$ cat src/rtl/bird_motion_ctrl.sv
// Per-frame motion controller for the bird sprite: sequences idle/play/fall/dead,
// integrates gravity and flap impulses into a vertical position and derives the
// attitude code from the vertical velocity.
//
// state | meaning
// IDLE  | waiting for game_start, height parked at H_START
// PLAY  | gravity + flaps applied once per frame
// FALL  | post-collision drop, gravity only
// DEAD  | on the floor, game_over high, sprite blinks every 16 frames
module bird_motion_ctrl #(
  parameter logic [8:0] H_START = 9'd200,
  parameter logic [8:0] H_FLOOR = 9'd448,
  parameter logic [5:0] FLAP_V  = 6'd8,
  parameter logic [5:0] GRAVITY = 6'd1,
  parameter logic [5:0] V_MAX   = 6'd10
) (
  input  logic       clk,
  input  logic       rst_n,
  input  logic       frame_tick,
  input  logic       flap_btn,
  input  logic       game_start,
  input  logic       collision,
  input  logic [2:0] color_sel_in,
  output logic [8:0] bird_height,
  output logic [2:0] bird_angle,
  output logic       bird_valid,
  output logic [2:0] bird_color_select,
  output logic       game_over
);

  typedef enum logic [1:0] {
    ST_IDLE = 2'd0,
    ST_PLAY = 2'd1,
    ST_FALL = 2'd2,
    ST_DEAD = 2'd3
  } state_t;

  state_t            state;
  logic        [5:0] vel;
  logic              flap_pend;
  logic        [1:0] flap_sync;
  logic              flap_prev;
  logic              flap_edge;
  logic        [3:0] blink_cnt;

  logic signed [7:0]  grav_sum;
  logic signed [7:0]  vel_cand;
  logic signed [10:0] h_sum;
  logic        [5:0]  vel_next;
  logic        [8:0]  h_next;
  logic               hit_floor;
  logic               use_flap;

  // Attitude code from a signed 6-bit velocity (negative = climbing).
  function automatic logic [2:0] angle_of(input logic signed [5:0] v);
    logic [2:0] a;
    if (v <= -6'sd4)      a = 3'd0;
    else if (v <= -6'sd1) a = 3'd1;
    else if (v <= 6'sd2)  a = 3'd2;
    else if (v <= 6'sd5)  a = 3'd3;
    else                  a = 3'd4;
    return a;
  endfunction

  // Two-stage synchronizer on the raw button plus a delayed copy for edge detect.
  always_ff @(posedge clk or negedge rst_n) begin
    if (!rst_n) begin
      flap_sync <= 2'b00;
      flap_prev <= 1'b0;
    end else begin
      flap_sync <= {flap_sync[0], flap_btn};
      flap_prev <= flap_sync[1];
    end
  end

  assign flap_edge = flap_sync[1] & ~flap_prev;

  // Next velocity and clamped height for the current frame; collision beats a flap.
  always_comb begin
    use_flap  = (state == ST_PLAY) && !collision && flap_pend;
    grav_sum  = $signed({{2{vel[5]}}, vel}) + $signed({2'b00, GRAVITY});
    if (grav_sum > $signed({2'b00, V_MAX}))
      vel_cand = $signed({2'b00, V_MAX});
    else
      vel_cand = grav_sum;
    if (use_flap)
      vel_cand = -$signed({2'b00, FLAP_V});
    h_sum     = $signed({2'b00, bird_height}) + $signed({{3{vel_cand[7]}}, vel_cand});
    hit_floor = 1'b0;
    if (h_sum[10]) begin
      h_next   = 9'd0;
      vel_next = 6'd0;
    end else if (h_sum >= $signed({2'b00, H_FLOOR})) begin
      h_next    = H_FLOOR;
      vel_next  = 6'd0;
      hit_floor = 1'b1;
    end else begin
      h_next   = h_sum[8:0];
      vel_next = vel_cand[5:0];
    end
  end

  // Game-state sequencer with registered sprite outputs.
  always_ff @(posedge clk or negedge rst_n) begin
    if (!rst_n) begin
      state             <= ST_IDLE;
      bird_height       <= H_START;
      vel               <= 6'd0;
      bird_angle        <= 3'd2;
      bird_valid        <= 1'b1;
      bird_color_select <= 3'd0;
      game_over         <= 1'b0;
      flap_pend         <= 1'b0;
      blink_cnt         <= 4'd0;
    end else begin
      // A tick always drains the pending flap, so an edge coinciding with a tick is lost.
      if (frame_tick)
        flap_pend <= 1'b0;
      else if (flap_edge)
        flap_pend <= 1'b1;

      case (state)
        ST_IDLE: begin
          bird_height <= H_START;
          vel         <= 6'd0;
          bird_angle  <= 3'd2;
          bird_valid  <= 1'b1;
          game_over   <= 1'b0;
          if (game_start) begin
            bird_color_select <= color_sel_in;
            flap_pend         <= 1'b0;
            state             <= ST_PLAY;
          end
        end
        ST_PLAY, ST_FALL: begin
          if (frame_tick) begin
            bird_height <= h_next;
            vel         <= vel_next;
            bird_angle  <= angle_of(vel_next);
            if (hit_floor) begin
              state      <= ST_DEAD;
              game_over  <= 1'b1;
              bird_valid <= 1'b1;
              blink_cnt  <= 4'd0;
            end else if (state == ST_PLAY && collision) begin
              state <= ST_FALL;
            end
          end
        end
        ST_DEAD: begin
          if (game_start) begin
            state       <= ST_IDLE;
            bird_height <= H_START;
            vel         <= 6'd0;
            bird_angle  <= 3'd2;
            bird_valid  <= 1'b1;
            game_over   <= 1'b0;
          end else if (frame_tick) begin
            blink_cnt <= blink_cnt + 4'd1;
            if (blink_cnt == 4'd15)
              bird_valid <= ~bird_valid;
          end
        end
        default: state <= ST_IDLE;
      endcase
    end
  end

endmodule

$ cat config.mk
export PLATFORM = asap7
export DESIGN_NAME = bird_motion_ctrl
export DESIGN_NICKNAME = d
export VERILOG_FILES = /design/src/rtl/bird_motion_ctrl.sv
export SDC_FILE = /design/constraint.sdc
export NUM_CORES = 1
export LEC_CHECK = 0
export BUFFER_PORTS_ARGS = -buffer_cell BUFx2_ASAP7_75t_R
export CAP_MARGIN = 15
export CORE_MARGIN = 3
export CORE_UTILIZATION = 30
export CORNER = BC
export CTS_CLUSTER_SIZE = 20
export DETAILED_ROUTE_END_ITERATION = 7
export GPL_TIMING_DRIVEN = 0
export PLACE_DENSITY = 0.51
export SYNTH_ARGS = -nofsm -noshare
export SYNTH_HDL_FRONTEND = slang
export SYNTH_SLANG_ARGS = --single-unit
$ cat constraint.sdc
# times in ps, capacitances in fF
create_clock -name clk -period 340 [get_ports clk]
set_input_delay 34 -clock clk [delete_from_list [all_inputs] [get_ports clk]]
set_output_delay 34 -clock clk [all_outputs]
set_load 3 [all_outputs]
==> run_results.csv <==
group,metric,value,unit
yosys,yosysTopAreaCell,"DFFASRHQNx1",
global_route,grt_pass1_vias,3019,
placement,post-place-ws,-52.24,ps
pwr,power.total,0.9659,mW
worst_setup_path,max_stage_delay,43,ps
worst_setup_path,cp_num_buf_inv,2,
worst_setup_path,crit_type,"flop to flop",
global_route,use_m3,0.08183,
pwr,powerDensity,19100,nW/um^2
global_route,busiest_layer,"M2",
yosys,synth.top_cell.area_share,0.3035,
status,violations,"negative setup slack",
sta,worstMarginPinSlew,123.4,ps
status,outcome,"complete, but fails checks",
worst_setup_path,crit_family,"simple AND/OR/NAND/NOR gates",
placement,port_buffers,24,
placement,postPlaceCellArea,46.95,um^2
drt,wl_per_cell,2.098,um
global_route,use_m4,0.01154,
worst_setup_path,timing.rr.start,"vel[2]",
cells_and_area,area_delta_synth_final,22.67,%
yosys,synth_most_common_cell,"INVx1",
drt,drt-initial-drc-count,52,
global_route,m2_usage,0.08414,
clocking,cts_tree,"done",
worst_setup_path,startpoint_type,"flop",
yosys,avgSynthCellArea,0.1313,um^2
sta,hold_violations,0,
floorplan,row_count,42,
sta,rsz0062_at_grt,"true",
yosys,ys.flop_type,"DFFASRHQNx1",
cells_and_area,drive_above_1_share,0.3960,
sta,period_minus_slack,356.8,ps
worst_setup_path,cp_slowest_cell,"DFFASRHQNx1",
yosys,synth_area,41.22,um^2
floorplan,ioPinCount,26,
drt,drt-total-wl,1.024,mm
sta,finalSetupViolations,19,
cells_and_area,num_antenna_cells,0,
cells_and_area,fin_util,0.3823,
clocking,cts_num_sinks,33,
clocking,clock_latency,42,ps
sta,skew,3.137,ps
min_path,hold_path.class,"primary input to flop",
global_route,grt_pass1_wl,1.609,mm
worst_setup_path,arrival,386,ps
yosys,synthTopCellsByCount,"INVx1 (38), DFFASRHQNx1 (33), AO21x1 (19)",
sta,post-route-period-util,1.049,
global_route,overflow,0,
floorplan,dieArea,314.0,um^2
worst_setup_path,cp.required,369,ps
worst_setup_path,crit_path_end_kind,"flop",
global_route,grt_max_degree,34,
sta,slew_violations,0,
drt,routed_via_density,6.787,
placement,hpwl,761.4,um
flow_run,drv_cap,0,
yosys,synthCells,314,
placement,finalWeightedCongestion,0.5343,
yosys,synthArstFlopShare,1.000,
yosys,yosysWarningCount,1,
sta,fmax,2803,MHz
cells_and_area,multi_input_comb_area,25.15,um^2
floorplan,die_w,17.72,um
clocking,clk_path_buf_depth,2,
pwr,p_leak,32.21,nW
yosys,ys_seq_area_frac,0.3035,
cells_and_area,fin_area,50.56,um^2
yosys,ys_ff_latch,33,
sta,max_slew_margin,0.6144,
floorplan,initial_core_util,0.3116,
drt,ant_nets,0,
clocking,clk_pin_slew,16,ps
sta,layout_setup_ws,-16.76,ps
worst_setup_path,crit_fanout,5,
global_route,grt.total_usage,0.03903,
floorplan,core_area,132.3,um^2
yosys,synth_area_leaders,"DFFASRHQNx1 (30%), XNOR2x2 (5.1%), AO21x1 (4.0%), INVx1 (4.0%), OR3x1 (3.6%)",
drt,drc,0,
cells_and_area,num-nets-final,413,
clocking,cts-buffers-inserted,5,
min_path,hp-start,"color_sel_in[2]",
drt,first_pass_iters,2,
clocking,cts-root-buf,"BUFx4",
drt,vias,3312,
cells_and_area,regArea,12.51,um^2
worst_setup_path,cp-startpoint,"vel[2]",
yosys,yosys.cell_types.count,43,
clocking,htree_levels,2,
pwr,ir_worst_vdd,4195,uV
worst_setup_path,crit_chain,"BUFx6f -> AOI21x1 -> OA21x2 -> OR3x1 -> OR2x2 -> FAx1 -> AO31x2 -> AO22x2 -> OR4x1 -> AND4x1 -> OR3x1 -> AOI21x1 -> BUFx6f -> OR4x2 -> AOI22x1",
floorplan,die_h,17.72,um
cells_and_area,fillers,684,
[logic make-up (layout without fill, tap and decap cells)]
logic type,after synthesis,count (layout),share of synthesized area
adder cells (fa/ha/maj),1,1,0.004952
AO/OA/AOI/OAI,96,96,0.2915
XOR/XNOR,15,15,0.05837
other,1,33,0.001061
flip-flops,33,33,0.3035
buffers and inverters,62,120,0.08985
AND/OR/NAND/NOR,106,106,0.2508
[area by class of cell]
type                    count  share of cell area
plain buffers              21             0.03950
clock buffers               7             0.01499
clock inverters             1            0.001442
inverters                  38             0.03345
multi-input cells         218              0.4974
flip-flops and latches     33              0.2474
well taps                  84             0.04844
tie cells                  33             0.02855
repair buffers             53             0.08881
[flip-flops by register name (all words and copies together) (netlist names)]
register and count:
vel 6, flap_sync 2, bird_height 9, game_over 1
state 2, flap_pend 1, bird_valid 1, blink_cnt 4
flap_prev 1, bird_color_select 3, bird_angle 3
[worst register-to-register path, stage by stage (launching register included)]
cell	delay, ps
DFFASRHQNx1	43
BUFx6f	15
AOI21x1	11
OA21x2	20
OR3x1	23
OR2x2	19
FAx1	27
AO31x2	30
AO22x2	20
OR4x1	14
AND4x1	25
OR3x1	16
AOI21x1	15
BUFx6f	20
OR4x2	36
AOI22x1	12
[per-layer routing]
layer  wire [um]  share of wire  vias up
M7             0              0        -
M6             0              0        0
M5            33          0.032        0
M4            63          0.062       34
M3           525           0.51      121
M2           402           0.39     1901
M1             -              -     1256
[placed cells by master (no fill, tap or decap), drive strengths merged, types with 2 or more instances in the layout]
master     count
AND3           9
OA21           9
OA22           2
AO221          4
NOR2          14
AND4           3
OR2            9
OAI21         10
XOR2           2
OR3           17
AOI211         3
OA31           2
OA211          5
NAND2         12
AND2          18
AOI21          9
DFFASRHQN     33
NOR3           4
OR5            3
XNOR2         13
AO31           3
AOI22          9
INV           39
BUF           81
AO21          20
AO22           5
OR4           14
AO32           9
OAI22          5
TIEHI         33
NAND3          2
[what timing repair did]
action                                 4_1_cts  5_1_grt
hold buffers                                 1        1
setup buffers                               23        3
pin swaps                                   24       14
gates cloned                                 1        0
setup endpoints to repair                   23       25
endpoints found under the hold margin        1        1
gates resized for setup                     12        5
[metrics by stage]
| step | setup TNS (ps) | hold slack (ps) | std cells |
|---|---|---|---|
| global route | -373.0 | 1.744 | 488 |
| CTS | -186.7 | 0.008684 | 485 |
| global placement | -907.9 | 34.89 | 454 |
| floorplan | -185.6 | 8.208 | 346 |
| finish | -159.5 | 4.135 | 488 |
| detailed placement | -880.7 | 34.88 | 454 |
[report_power, final]
group	leakage, nW	internal [mW]	switching, mW
logic	27.9	0.311	0.346
clock network	0.625	0.0536	0.0527
registers	3.65	0.173	0.0294
total	32.2	0.537	0.428
[final timing paths]
path,cells after the start,slack (ps),to
setup reg to reg,15,-17,bird_height[0]
setup / recovery,15,-17,bird_height[0]
hold / removal,2,4,bird_color_select[2]
hold reg to reg,1,33,flap_sync[1]
min in group asynchronous,1,12,bird_height[8]
max in group asynchronous,1,278,bird_angle[1]
No activity file was read; power rests on OpenSTA's default activity.
